$ cat config.mk
export PLATFORM = ihp-sg13g2
export DESIGN_NAME = usr_shift_ctrl
export DESIGN_NICKNAME = d
export VERILOG_FILES = /design/src/rtl/usr_shift_ctrl.sv
export SDC_FILE = /design/constraint.sdc
export NUM_CORES = 1
export LEC_CHECK = 0
export ABC_AREA = 1
export BUFFER_PORTS_ARGS = -buffer_cell sg13g2_buf_2
export CAP_MARGIN = 20
export CORE_MARGIN = 20
export CORE_UTILIZATION = 45
export DETAILED_ROUTE_END_ITERATION = 12
export GPL_TIMING_DRIVEN = 1
export HOLD_SLACK_MARGIN = 0.06
export PLACE_DENSITY = 0.85
export RECOVER_POWER = 50
export SKIP_LAST_GASP = 1
export SYNTH_ARGS = -nofsm -noshare
export SYNTH_HDL_FRONTEND = slang
export SYNTH_SLANG_ARGS = --single-unit
$ cat constraint.sdc
create_clock -name clk -period 1 [get_ports clk]
set_clock_uncertainty 0.15 [all_clocks]
set_input_delay 0.05 -clock clk [delete_from_list [all_inputs] [get_ports clk]]
set_output_delay 0.05 -clock clk [all_outputs]
set_load 0.02 [all_outputs]
$ cat src/rtl/usr_shift_ctrl.sv
// Sequencer for an 8-bit universal shift register: load a byte, shift it N times, capture q.
// Optional rotate mode (cmd_rot port) is enabled by defining USR_CTRL_ROTATE_EN.
module usr_shift_ctrl #(
  parameter int WIDTH = 8
) (
  input  logic             clk,
  input  logic             reset,
  input  logic             cmd_valid,
  output logic             cmd_ready,
  input  logic [WIDTH-1:0] cmd_data,
  input  logic             cmd_dir,
  input  logic [3:0]       cmd_count,
  input  logic             cmd_fill,
`ifdef USR_CTRL_ROTATE_EN
  input  logic             cmd_rot,
`endif
  output logic [1:0]       usr_ctrl,
  output logic [WIDTH-1:0] usr_d,
  input  logic [WIDTH-1:0] usr_q,
  output logic             busy,
  output logic             done,
  output logic [WIDTH-1:0] result
);

  typedef enum logic [1:0] {
    IDLE    = 2'd0,
    LOAD    = 2'd1,
    SHIFT   = 2'd2,
    CAPTURE = 2'd3
  } state_t;

  state_t           state_reg, state_next;
  logic [3:0]       cnt_reg;
  logic [WIDTH-1:0] data_reg;
  logic             dir_reg;
  logic             fill_reg;
  logic             done_reg;
  logic [WIDTH-1:0] result_reg;
  logic             shift_in;
  logic             accept;

  assign accept = (state_reg == IDLE) && cmd_valid;

`ifdef USR_CTRL_ROTATE_EN
  logic rot_reg;

  // Rotate feeds back the bit that falls off the far end of the register.
  assign shift_in = rot_reg ? (dir_reg ? usr_q[0] : usr_q[WIDTH-1]) : fill_reg;

  always_ff @(posedge clk) begin
    if (!reset) begin
      rot_reg <= 1'b0;
    end else if (accept) begin
      rot_reg <= cmd_rot;
    end
  end
`else
  assign shift_in = fill_reg;
`endif

  always_ff @(posedge clk) begin
    if (!reset) begin
      state_reg  <= IDLE;
      cnt_reg    <= 4'd0;
      data_reg   <= '0;
      dir_reg    <= 1'b0;
      fill_reg   <= 1'b0;
      done_reg   <= 1'b0;
      result_reg <= '0;
    end else begin
      state_reg <= state_next;
      done_reg  <= (state_reg == CAPTURE);
      if (state_reg == CAPTURE) begin
        result_reg <= usr_q;
      end
      if (accept) begin
        data_reg <= cmd_data;
        dir_reg  <= cmd_dir;
        fill_reg <= cmd_fill;
        cnt_reg  <= (cmd_count > 4'd8) ? 4'd8 : cmd_count;
      end else if (state_reg == SHIFT) begin
        cnt_reg <= cnt_reg - 4'd1;
      end
    end
  end

  always_comb begin
    state_next = state_reg;
    usr_ctrl   = 2'b00;
    usr_d      = '0;
    case (state_reg)
      IDLE: begin
        if (cmd_valid) state_next = LOAD;
      end
      LOAD: begin
        usr_ctrl   = 2'b11;
        usr_d      = data_reg;
        state_next = (cnt_reg != 4'd0) ? SHIFT : CAPTURE;
      end
      SHIFT: begin
        if (dir_reg) begin
          usr_ctrl         = 2'b10;
          usr_d[WIDTH-1]   = shift_in;
        end else begin
          usr_ctrl = 2'b01;
          usr_d[0] = shift_in;
        end
        // cnt_reg still holds this cycle's shift, so 1 means it is the last one.
        if (cnt_reg == 4'd1) state_next = CAPTURE;
      end
      CAPTURE: begin
        state_next = IDLE;
      end
      default: begin
        state_next = IDLE;
      end
    endcase
  end

  assign cmd_ready = (state_reg == IDLE);
  assign busy      = (state_reg != IDLE);
  assign done      = done_reg;
  assign result    = result_reg;

endmodule

==> results.sh, run 1 <==
export IMPL_hold_violations=0
export IMPL_layout_nets=295
export IMPL_synthFlopType="dfrbpq_1"
export IMPL_status="finished, violations left"
export IMPL_dp_cells=230
export IMPL_drt_iter0_markers=121
export IMPL_hpwl_um=3704
export IMPL_layout_min_cycle_time_ns=1.159
export IMPL_grt_max_degree=9
export IMPL_setup_tns_ns=-0.7356
export IMPL_crit_path_cell_trace="buf_2 > dlygate4sd3_1 > nand2_2 > buf_8 > nor2b_1 > nor2_1 > nor2_2 > nor2b_1"
export IMPL_routedWlPerCell_um=22.16
export IMPL_dr_wl_metal4_um=385
export IMPL_period_share_pct=115.9
export IMPL_drc=0
export IMPL_ant_nets=0
export IMPL_hold_class="in -> reg"
export IMPL_cts_tree="built"
export IMPL_clock_path_buffers=2
export IMPL_leakagePower_nw=90.67
export IMPL_ff_latch_area_um2=1228
export IMPL_die_y_um=110.3
export IMPL_synth_common_cells="inv_1, o21ai_1, dfrbpq_1"
export IMPL_critical_path_top_delay_family="buffers and inverters"
export IMPL_drv_cap=0
export IMPL_netlist_area_um2=2224
export IMPL_io_pins=46
export IMPL_grt_pass1_wl_um=8049
export IMPL_netlist_top_cells_area="dfrbpq_1, o21ai_1, inv_1"
export IMPL_numCtsBuffers=5
export IMPL_dr_pass1_iters=4
export IMPL_metal3WireLength_um=2051
export IMPL_die_w_um=110.3
export IMPL_cts_sinks=25
export IMPL_finalNonFillerCells=271
export IMPL_max_vdd_ir_drop_uv=9213
export IMPL_clk_pin_slew_ns=0.05
export IMPL_gp_congestion=0.5209
export IMPL_cts_htree_levels=2
export IMPL_cpPeakStageDelay_ns=0.42
export IMPL_coreArea_um2=4503
export IMPL_yosysMostFrequentCell="inv_1"
export IMPL_die_area_um2=12170
export IMPL_multi_input_area_um2=841.9
export IMPL_clk_latency_ns=0.20
export IMPL_root_buffer="buf_4"
export IMPL_avgSynthCellArea_um2=14.73
export IMPL_cp_max_fo=5
export IMPL_start_util_pct=49.40
export IMPL_worst_pin_slew_ns=0.1479
export IMPL_final_max_slew_viol_count=0
export IMPL_ys_ff_latch=25
export IMPL_crit_buf_inv=3
export IMPL_synth_top_cell_by_area="dfrbpq_1"
export IMPL_num_antenna_cells=0
export IMPL_violations="setup timing"
export IMPL_cp_slowest_cell="dlygate4sd3_1"
export IMPL_maxSlewHeadroom_pct=94.10
export IMPL_cp_start_kind="input pin"
export IMPL_dr_total_vias=1403
export IMPL_criticalPathCategory="in -> reg"
export IMPL_power_density_nw_per_um2=826.2
export IMPL_n_fill_cell=165
export IMPL_drv_fanout=0
export IMPL_wl_metal2_um=3565
export IMPL_drive_above_1_share_pct=27.31
export IMPL_crit_top_cell="nor2b_1"
export IMPL_max_freq_mhz=863.0
export IMPL_postSynthCellCount=151
export IMPL_taps=0
export IMPL_grt_pass1_vias=1266
export IMPL_track_usage_pct=6.105
export IMPL_std_cell_rows=17
export IMPL_arrival_ns=1.07
export IMPL_ys_warn_count=1
export IMPL_synthDistinctLibCells=18
export IMPL_seq_area_frac_synth_pct=55.06
export IMPL_antenna_found_initial=0
export IMPL_setup_ws_ns=-0.1587
export IMPL_wl_um=6006
export IMPL_vias_per_cell=5.177
export IMPL_crit_required_ns=0.91
export IMPL_portBuffers=45
export IMPL_area_growth_pct=62.15
export IMPL_yosysTopAreaCellShare_pct=55.06
export IMPL_endpoint_kind="register"
export IMPL_finalSetupViolCount=24
export IMPL_grt_overflow_total=0
export IMPL_rsz0062_at_grt="yes"
==> report_power, final <==
part           internal (W)  switching (W)
combinational      0.000436       0.000509
clock              0.000194       0.000219
sequential          0.00156      0.0000630
total               0.00219       0.000791
==> cells by family after synthesis <==
group | Yosys count | share of synthesized area (%)
compound gates | 43 | 17.86
other cells | 1 | 0.3263
xor+xnor | 1 | 0.6525
flops | 25 | 55.06
simple gates | 48 | 17.29
buf+inv | 33 | 8.809
==> worst reg2reg max path, stage delays in order, from the launching register on <==
cell	delay, ns
dfrbpq_2	0.22
nor2_2	0.09
nand2_2	0.10
buf_8	0.11
nor2b_1	0.07
nor2_1	0.07
nor2_2	0.05
nor2b_1	0.10
==> final timing paths <==
check               start    endpoint  slack (ns)  depth (start not counted)
max             cmd_valid  cnt_reg[3]       -0.16                          8
min             cmd_valid  cnt_reg[2]        0.11                          5
max reg2reg  state_reg[0]  cnt_reg[3]       -0.09                          7
min reg2reg     result[1]   result[1]        0.15                          2
==> through the flow <==
| stage | setup slack (ns) | hold slack (ns) | cell area, um2 | util (%) | total power (W) |
|---|---|---|---|---|---|
| after floorplan | 0.01193 | -0.01293 | 2399 | - | 0.002022 |
| after global placement | 0.04711 | 0.06398 | 2892 | 64.22 | 0.002250 |
| after detailed placement | 0.01835 | 0.06865 | 2892 | 64.22 | 0.002266 |
| after CTS | -0.03632 | -0.009096 | 3387 | 75.22 | 0.002748 |
| after global routing | -0.1706 | 0.1497 | 3607 | 80.10 | 0.003126 |
| final | -0.1587 | 0.1117 | 3607 | 80.10 | 0.002980 |
==> routing by layer <==
layer | vias to the layer above | share of wire, % | track usage, %
Metal1 | 712 | - | -
Metal5 | - | 0.050 | 0
Metal4 | 2 | 6.4 | 0
Metal2 | 615 | 59 | 18.46
Metal3 | 74 | 34 | 7.443
==> cells in the final DEF, fill, tap and decap left out, types with 3 or more instances in the layout <==
master         netlist  routed
nand2_2              2       4
o21ai_1             26      26
dfrbpq_1            25      23
nor2_1              15       6
buf_8                0       7
dlygate4sd3_1        0      25
buf_4                1       7
nand2_1             17      15
inv_1               29      28
inv_4                0       3
nor2b_1              3       3
buf_1                1      20
buf_2                1      37
a21oi_1             15      14
nand3_1              7       7
nor2_2               2      11
tiehi                1      25
==> timing repair <==
item | 4_1_cts | 5_1_grt
setup buffers | 2 | 6
resized for setup | 7 | 28
hold buffers | 23 | 2
pin swaps | 2 | 7
endpoints found under the hold margin | 25 | 2
cloned | 0 | 0
setup endpoints to repair | 10 | 35
==> area by class of cell <==
type | instances | area share [%]
clock buffer | 5 | 2.012
clock inverter | 3 | 0.4527
inverter | 30 | 5.080
multi-input combinational | 92 | 23.34
sequential | 25 | 34.05
tie | 25 | 5.030
timing repair buffer | 91 | 30.03
Note: power is estimated with default switching activity, not from simulation.
==> inputs of run 2 (changes only) <==
--- a/config.mk
+++ b/config.mk
@@ -8,8 +8,10 @@
 export ABC_AREA = 1
 export BUFFER_PORTS_ARGS = -buffer_cell sg13g2_buf_2
 export CAP_MARGIN = 20
+export CELL_PAD_IN_SITES_DETAIL_PLACEMENT = 1
+export CELL_PAD_IN_SITES_GLOBAL_PLACEMENT = 1
 export CORE_MARGIN = 20
-export CORE_UTILIZATION = 45
+export CORE_UTILIZATION = 34
 export DETAILED_ROUTE_END_ITERATION = 12
 export GPL_TIMING_DRIVEN = 1
 export HOLD_SLACK_MARGIN = 0.06
==> run 2 against run 1 <==
The flow still finishes with violations (setup timing). Via count shrank 3.1%. Highest routed layer is now Metal4. Critical path type is now reg -> reg. Combinational power grew 7%. Final area grew 2.2%.
==> results.sh, run 2 (synthesized netlist as in run 1, its figures left out) <==
export IMPL_io_pins=46
export IMPL_maxSlewHeadroom_pct=93.75
export IMPL_final_max_slew_viol_count=0
export IMPL_taps=0
export IMPL_most_common_layout_cells="buf_2, inv_1, o21ai_1"
export IMPL_clk_pin_slew_ns=0.05
export IMPL_n_fill_cell=434
export IMPL_grt_pass1_wl_um=9014
export IMPL_hpwl_um=4002
export IMPL_cpPeakStageDelay_ns=0.22
export IMPL_layout_min_cycle_time_ns=1.047
export IMPL_crit_path_cell_trace="nor2_2 > nand2_2 > buf_4 > buf_8 > o21ai_1 > a21oi_1"
export IMPL_die_w_um=120.9
export IMPL_worst_pin_slew_ns=0.1567
export IMPL_max_vdd_ir_drop_uv=10650
export IMPL_cp_start_kind="register"
export IMPL_hold_violations=0
export IMPL_crit_required_ns=0.93
export IMPL_dp_slack_ns=-0.009895
export IMPL_vias_per_cell=4.924
export IMPL_drive_above_1_share_pct=28.26
export IMPL_drc=0
export IMPL_dr_total_vias=1359
export IMPL_status="finished, violations left"
export IMPL_layout_nets=300
export IMPL_clk_latency_ns=0.19
export IMPL_metal3WireLength_um=2284
export IMPL_criticalPathCategory="reg -> reg"
export IMPL_period_share_pct=104.7
export IMPL_setup_ws_ns=-0.04686
export IMPL_power_density_nw_per_um2=830.0
export IMPL_routedWlPerCell_um=23.73
export IMPL_critical_path_top_delay_family="flip-flops"
export IMPL_wl_metal2_um=4026
export IMPL_rsz0062_at_grt="yes"
export IMPL_area_growth_pct=65.74
export IMPL_die_y_um=120.9
export IMPL_power_frac_clock_pct=13.8
export IMPL_drv_fanout=0
export IMPL_cts_htree_levels=2
export IMPL_portBuffers=45
export IMPL_grt_overflow_total=0
export IMPL_hold_class="in -> reg"
export IMPL_wl_um=6550
export IMPL_final_common_cell="buf_2"
export IMPL_gp_congestion=0.5121
export IMPL_cp_max_fo=5
export IMPL_grt_pass1_vias=1379
export IMPL_violations="setup timing"
export IMPL_endpoint_kind="register"
export IMPL_drt_iter0_markers=61
export IMPL_p_total_w=0.003060
export IMPL_crit_buf_inv=2
export IMPL_drv_cap=0
export IMPL_dr_wl_metal4_um=239
export IMPL_die_area_um2=14610
export IMPL_swShare_pct=26.88
export IMPL_clock_path_buffers=2
export IMPL_pwr_share_seq_pct=53.1
export IMPL_root_buffer="buf_4"
export IMPL_coreArea_um2=6096
export IMPL_track_usage_pct=5.755
export IMPL_grt_max_degree=9
export IMPL_dr_pass1_iters=4
export IMPL_std_cell_rows=20
export IMPL_arrival_ns=0.97
export IMPL_cp_slowest_cell="dfrbpq_2"
export IMPL_cts_tree="built"
export IMPL_cts_sinks=25
export IMPL_combPwrFrac_pct=33.1
export IMPL_finalSetupViolCount=19
export IMPL_num_antenna_cells=0
export IMPL_p_switching_w=0.0008224
export IMPL_p_int_w=0.002237
export IMPL_leakagePower_nw=146.9
export IMPL_start_util_pct=36.49
export IMPL_antenna_found_initial=0
export IMPL_max_freq_mhz=955.2
export IMPL_numCtsBuffers=5
export IMPL_ant_nets=0
run 2: cell types whose count changed in the layout (fill, tap and decap cells not counted), moves of 2 or more:
| cell | delta |
|---|---|
| buf_1 | +2 |
| buf_8 | +3 |
| nand2_1 | -2 |
| nand2_2 | +2 |
run 2: area by class of cell:
cell class / count / area [um2] / area share, %
tie: 25 / 181.4 / 4.921
timing repair buffer: 96 / 1163 / 31.55
clock inverter: 3 / 16.33 / 0.4429
sequential: 25 / 1228 / 33.32
clock buffer: 5 / 72.58 / 1.969
multi-input combinational: 92 / 847.3 / 22.98
inverter: 30 / 177.8 / 4.823
run 2: what timing repair did:
| action | CTS | global route |
|---|---|---|
| setup endpoints to repair | 12 | 33 |
| hold buffers | 23 | 2 |
| hold endpoints to repair | 25 | 1 |
| gates cloned | 0 | 0 |
| resized for setup | 14 | 21 |
| pin swaps | 2 | 8 |
| setup buffers | 6 | 8 |
run 2: power groups by stage:
stage	clock, W	combinational, W	sequential (W)
3_3_place_gp	0	0.000644	0.00162
5_1_grt	0.000470	0.00110	0.00163
3_5_place_dp	0	0.000661	0.00163
6_report	0.000422	0.00101	0.00162
2_1_floorplan	0	0.000388	0.00163
4_1_cts	0.000427	0.000783	0.00162
run 2: worst paths after layout:
kind	start	endpoint	slack, ns	cells after the start
hold reg to reg	result[1]	result[1]	0.15	2
setup reg to reg	state_reg[0]	data_reg[5]	-0.05	6
hold / removal	cmd_valid	dir_reg	0.11	4
setup / recovery	state_reg[0]	data_reg[5]	-0.05	6
run 2: through the flow:
step / instances / area [um2] / TNS, ns / hold WS (ns) / util (%)
global route: 276 / 3687 / -1.834 / 0.1221 / 60.48
CTS: 266 / 3460 / -0.1472 / -0.001601 / 56.76
floorplan: 175 / 2399 / 0 / -0.01293 / -
global placement: 229 / 2901 / 0 / 0.06468 / 47.59
detailed placement: 229 / 2901 / -0.009895 / 0.07368 / 47.59
finish: 276 / 3687 / -0.3412 / 0.1072 / 60.48
run 2: metal layers:
layer / share of wire (%) / up-vias / track usage [%]
Metal4: 3.6 / 0 / 0.2646
Metal2: 61 / 604 / 16.47
Metal3: 35 / 29 / 7.481
Metal1: - / 726 / -
Metal5: 0 / - / 0
run 2: worst register-to-register path, stage by stage, from the launching register on:
cell      delay, ns
dfrbpq_2       0.22
nor2_2         0.10
nand2_2        0.12
buf_4          0.11
buf_8          0.08
o21ai_1        0.10
a21oi_1        0.05
==> inputs of run 3 (changes only) <==
--- a/config.mk
+++ b/config.mk
@@ -5,13 +5,13 @@
 export SDC_FILE = /design/constraint.sdc
 export NUM_CORES = 1
 export LEC_CHECK = 0
-export ABC_AREA = 1
+export ABC_AREA = 0
 export BUFFER_PORTS_ARGS = -buffer_cell sg13g2_buf_2
 export CAP_MARGIN = 20
 export CELL_PAD_IN_SITES_DETAIL_PLACEMENT = 1
 export CELL_PAD_IN_SITES_GLOBAL_PLACEMENT = 1
 export CORE_MARGIN = 20
-export CORE_UTILIZATION = 34
+export CORE_UTILIZATION = 36
 export DETAILED_ROUTE_END_ITERATION = 12
 export GPL_TIMING_DRIVEN = 1
 export HOLD_SLACK_MARGIN = 0.06
==> run 3 against run 2 <==
The run still ends with setup timing unresolved. Clock-buffer cell count is the same. Power fell by 16%. Critical path depth unchanged. Fmax decreased by 5.1%. Combinational power fell by 35%. Highest routed layer unchanged. Register-to-register slack got worse by 0.06 ns. Flip-flop and latch count did not move. Sequential share of layout area is 0.16 points higher. Clock power decreased by 2%. Non-clock buffer count decreased by 1.
==> results.sh, run 3 <==
export IMPL_status="finished, violations left"
export IMPL_violations="setup timing"
export IMPL_synthFlopType="dfrbpq_1"
export IMPL_vias_per_cell=4.834
export IMPL_setup_tns_ns=-1.964
export IMPL_p_total_w=0.002579
export IMPL_synth_common_cells="and2_1, dfrbpq_1, mux2_1"
export IMPL_drv_fanout=0
export IMPL_std_cell_rows=20
export IMPL_yosysTopAreaCellShare_pct=51.45
export IMPL_routedWlPerCell_um=24.78
export IMPL_finalSetupViolCount=33
export IMPL_rsz0062_at_grt="yes"
export IMPL_ys_warn_count=1
export IMPL_gp_congestion=0.5547
export IMPL_antenna_found_initial=0
export IMPL_leakagePower_nw=154.2
export IMPL_hold_violations=0
export IMPL_final_common_cell="buf_2"
export IMPL_drc=0
export IMPL_grt_max_degree=9
export IMPL_period_share_pct=110.3
export IMPL_power_frac_clock_pct=16.0
export IMPL_ant_nets=0
export IMPL_max_freq_mhz=906.9
export IMPL_p_int_w=0.002020
export IMPL_dr_total_vias=1223
export IMPL_swShare_pct=21.67
export IMPL_cts_htree_levels=2
export IMPL_die_w_um=121.3
export IMPL_area_growth_pct=54.12
export IMPL_ff_latch_area_um2=1228
export IMPL_combPwrFrac_pct=25.3
export IMPL_ys_ff_latch=25
export IMPL_dr_pass1_iters=4
export IMPL_maxSlewHeadroom_pct=94.00
export IMPL_die_y_um=121.3
export IMPL_max_vdd_ir_drop_uv=5248
export IMPL_most_common_layout_cells="buf_2, and2_1, tiehi"
export IMPL_power_density_nw_per_um2=702.9
export IMPL_seq_area_frac_synth_pct=51.45
export IMPL_root_buffer="buf_4"
export IMPL_yosysMostFrequentCell="and2_1"
export IMPL_cts_sinks=25
export IMPL_portBuffers=45
export IMPL_worstReg2RegEnd="data_reg[4]"
export IMPL_taps=0
export IMPL_coreArea_um2=6133
export IMPL_n_fill_cell=417
export IMPL_postSynthCellCount=133
export IMPL_grt_pass1_vias=1327
export IMPL_final_max_slew_viol_count=0
export IMPL_wl_um=6269
export IMPL_num_antenna_cells=0
export IMPL_netlist_area_um2=2380
export IMPL_setup_ws_ns=-0.1026
export IMPL_cp_max_fo=7
export IMPL_whs_path_depth=5
export IMPL_cp_start_kind="register"
export IMPL_layout_nets=277
export IMPL_die_area_um2=14720
export IMPL_grt_overflow_total=0
export IMPL_clk_latency_ns=0.20
export IMPL_rrSetupSlack_ns=-0.10
export IMPL_multi_input_area_um2=1080
export IMPL_io_pins=46
export IMPL_layout_min_cycle_time_ns=1.103
export IMPL_criticalPathCategory="reg -> reg"
export IMPL_synthDistinctLibCells=24
export IMPL_synth_top_cell_by_area="dfrbpq_1"
export IMPL_worst_pin_slew_ns=0.1506
export IMPL_endpoint_kind="register"
export IMPL_avgSynthCellArea_um2=17.90
export IMPL_grt_pass1_wl_um=9172
export IMPL_hpwl_um=4345
export IMPL_start_util_pct=38.82
export IMPL_numCtsBuffers=5
export IMPL_drt_iter0_markers=42
export IMPL_pwr_share_seq_pct=58.7
export IMPL_r2r_cells=6
export IMPL_hold_start="cmd_count[0]"
export IMPL_drv_cap=0
export IMPL_min_to="cnt_reg[0]"
export IMPL_track_usage_pct=5.843
export IMPL_clk_pin_slew_ns=0.05
export IMPL_crit_required_ns=0.93
export IMPL_arrival_ns=1.03
export IMPL_p_switching_w=0.0005588
export IMPL_drive_above_1_share_pct=28.06
export IMPL_netlist_top_cells_area="dfrbpq_1, mux2_1, and2_1"
export IMPL_rr_startpoint="state_reg[0]"
export IMPL_hold_class="in -> reg"
export IMPL_cts_tree="built"
export IMPL_clock_path_buffers=2
[run 3: logic make-up after synthesis]
logic type | synth area share, %
flops | 51.45
other cells | 0.3049
simple gates | 22.03
buf+inv | 4.650
mux | 14.48
compound gates | 7.083
[run 3: worst max-delay path by stage]
stage | startpoint | end | cells after the start
global route | state_reg[0] | data_reg[4] | 6
CTS | state_reg[0] | usr_d[1] | 4
finish | state_reg[0] | data_reg[4] | 6
detailed placement | state_reg[0] | result[5] | 4
global placement | state_reg[0] | result[1] | 4
floorplan | state_reg[1] | dir_reg | 5
[run 3: what timing repair did]
action                                 in CTS  in global routing
gates resized for setup                     9                 11
setup buffers                               7                  4
hold buffers                               23                  0
pin swaps                                   0                  6
setup endpoints to repair                  29                 27
endpoints found under the hold margin      25                  0
[run 3: area by class of cell]
| type | instances | area share [%] |
|---|---|---|
| clock inverters | 3 | 0.4451 |
| multi-input cells | 93 | 29.43 |
| inverters | 7 | 1.088 |
| tie cells | 25 | 4.946 |
| clock buffers | 5 | 1.978 |
| repair buffers | 95 | 28.64 |
| flip-flops and latches | 25 | 33.48 |
[run 3: per-stage QoR]
stage / util (%) / setup slack (ns) / area [um2] / std cells / hold slack, ns
after floorplan: - / -0.01892 / 2556 / 157 / 0.02835
after global placement: 49.32 / -0.008360 / 3025 / 212 / 0.1454
after detailed placement: 49.32 / -0.04769 / 3025 / 212 / 0.1468
after CTS: 58.43 / -0.09138 / 3583 / 249 / 0.07615
after global routing: 59.82 / -0.1539 / 3669 / 253 / 0.09927
final: 59.82 / -0.1026 / 3669 / 253 / 0.08457
[run 3: routing by layer]
layer | GRT usage [%] | wire length, um | part of all wire [%] | vias to the layer above
Metal3 | 7.901 | 2404 | 38 | 13
Metal2 | 16.56 | 3832 | 61 | 534
Metal1 | - | - | - | 676
Metal4 | 0 | 33 | 0.53 | 0
Metal5 | 0 | 0 | 0 | -
[run 3: power by group through the flow]
stage | clock (W) | sequential (W) | combinational [W]
3_5_place_dp | 0 | 0.00153 | 0.000479
6_report | 0.000413 | 0.00151 | 0.000653
5_1_grt | 0.000465 | 0.00152 | 0.000702
4_1_cts | 0.000424 | 0.00151 | 0.000574
2_1_floorplan | 0 | 0.00152 | 0.000321
3_3_place_gp | 0 | 0.00152 | 0.000469
[run 3: critical path, stage by stage, from the launching register on]
cell,delay (ns)
dfrbpq_2,0.21
buf_1,0.08
nor2_2,0.12
nand2_2,0.08
buf_4,0.12
mux2_1,0.15
and2_1,0.09
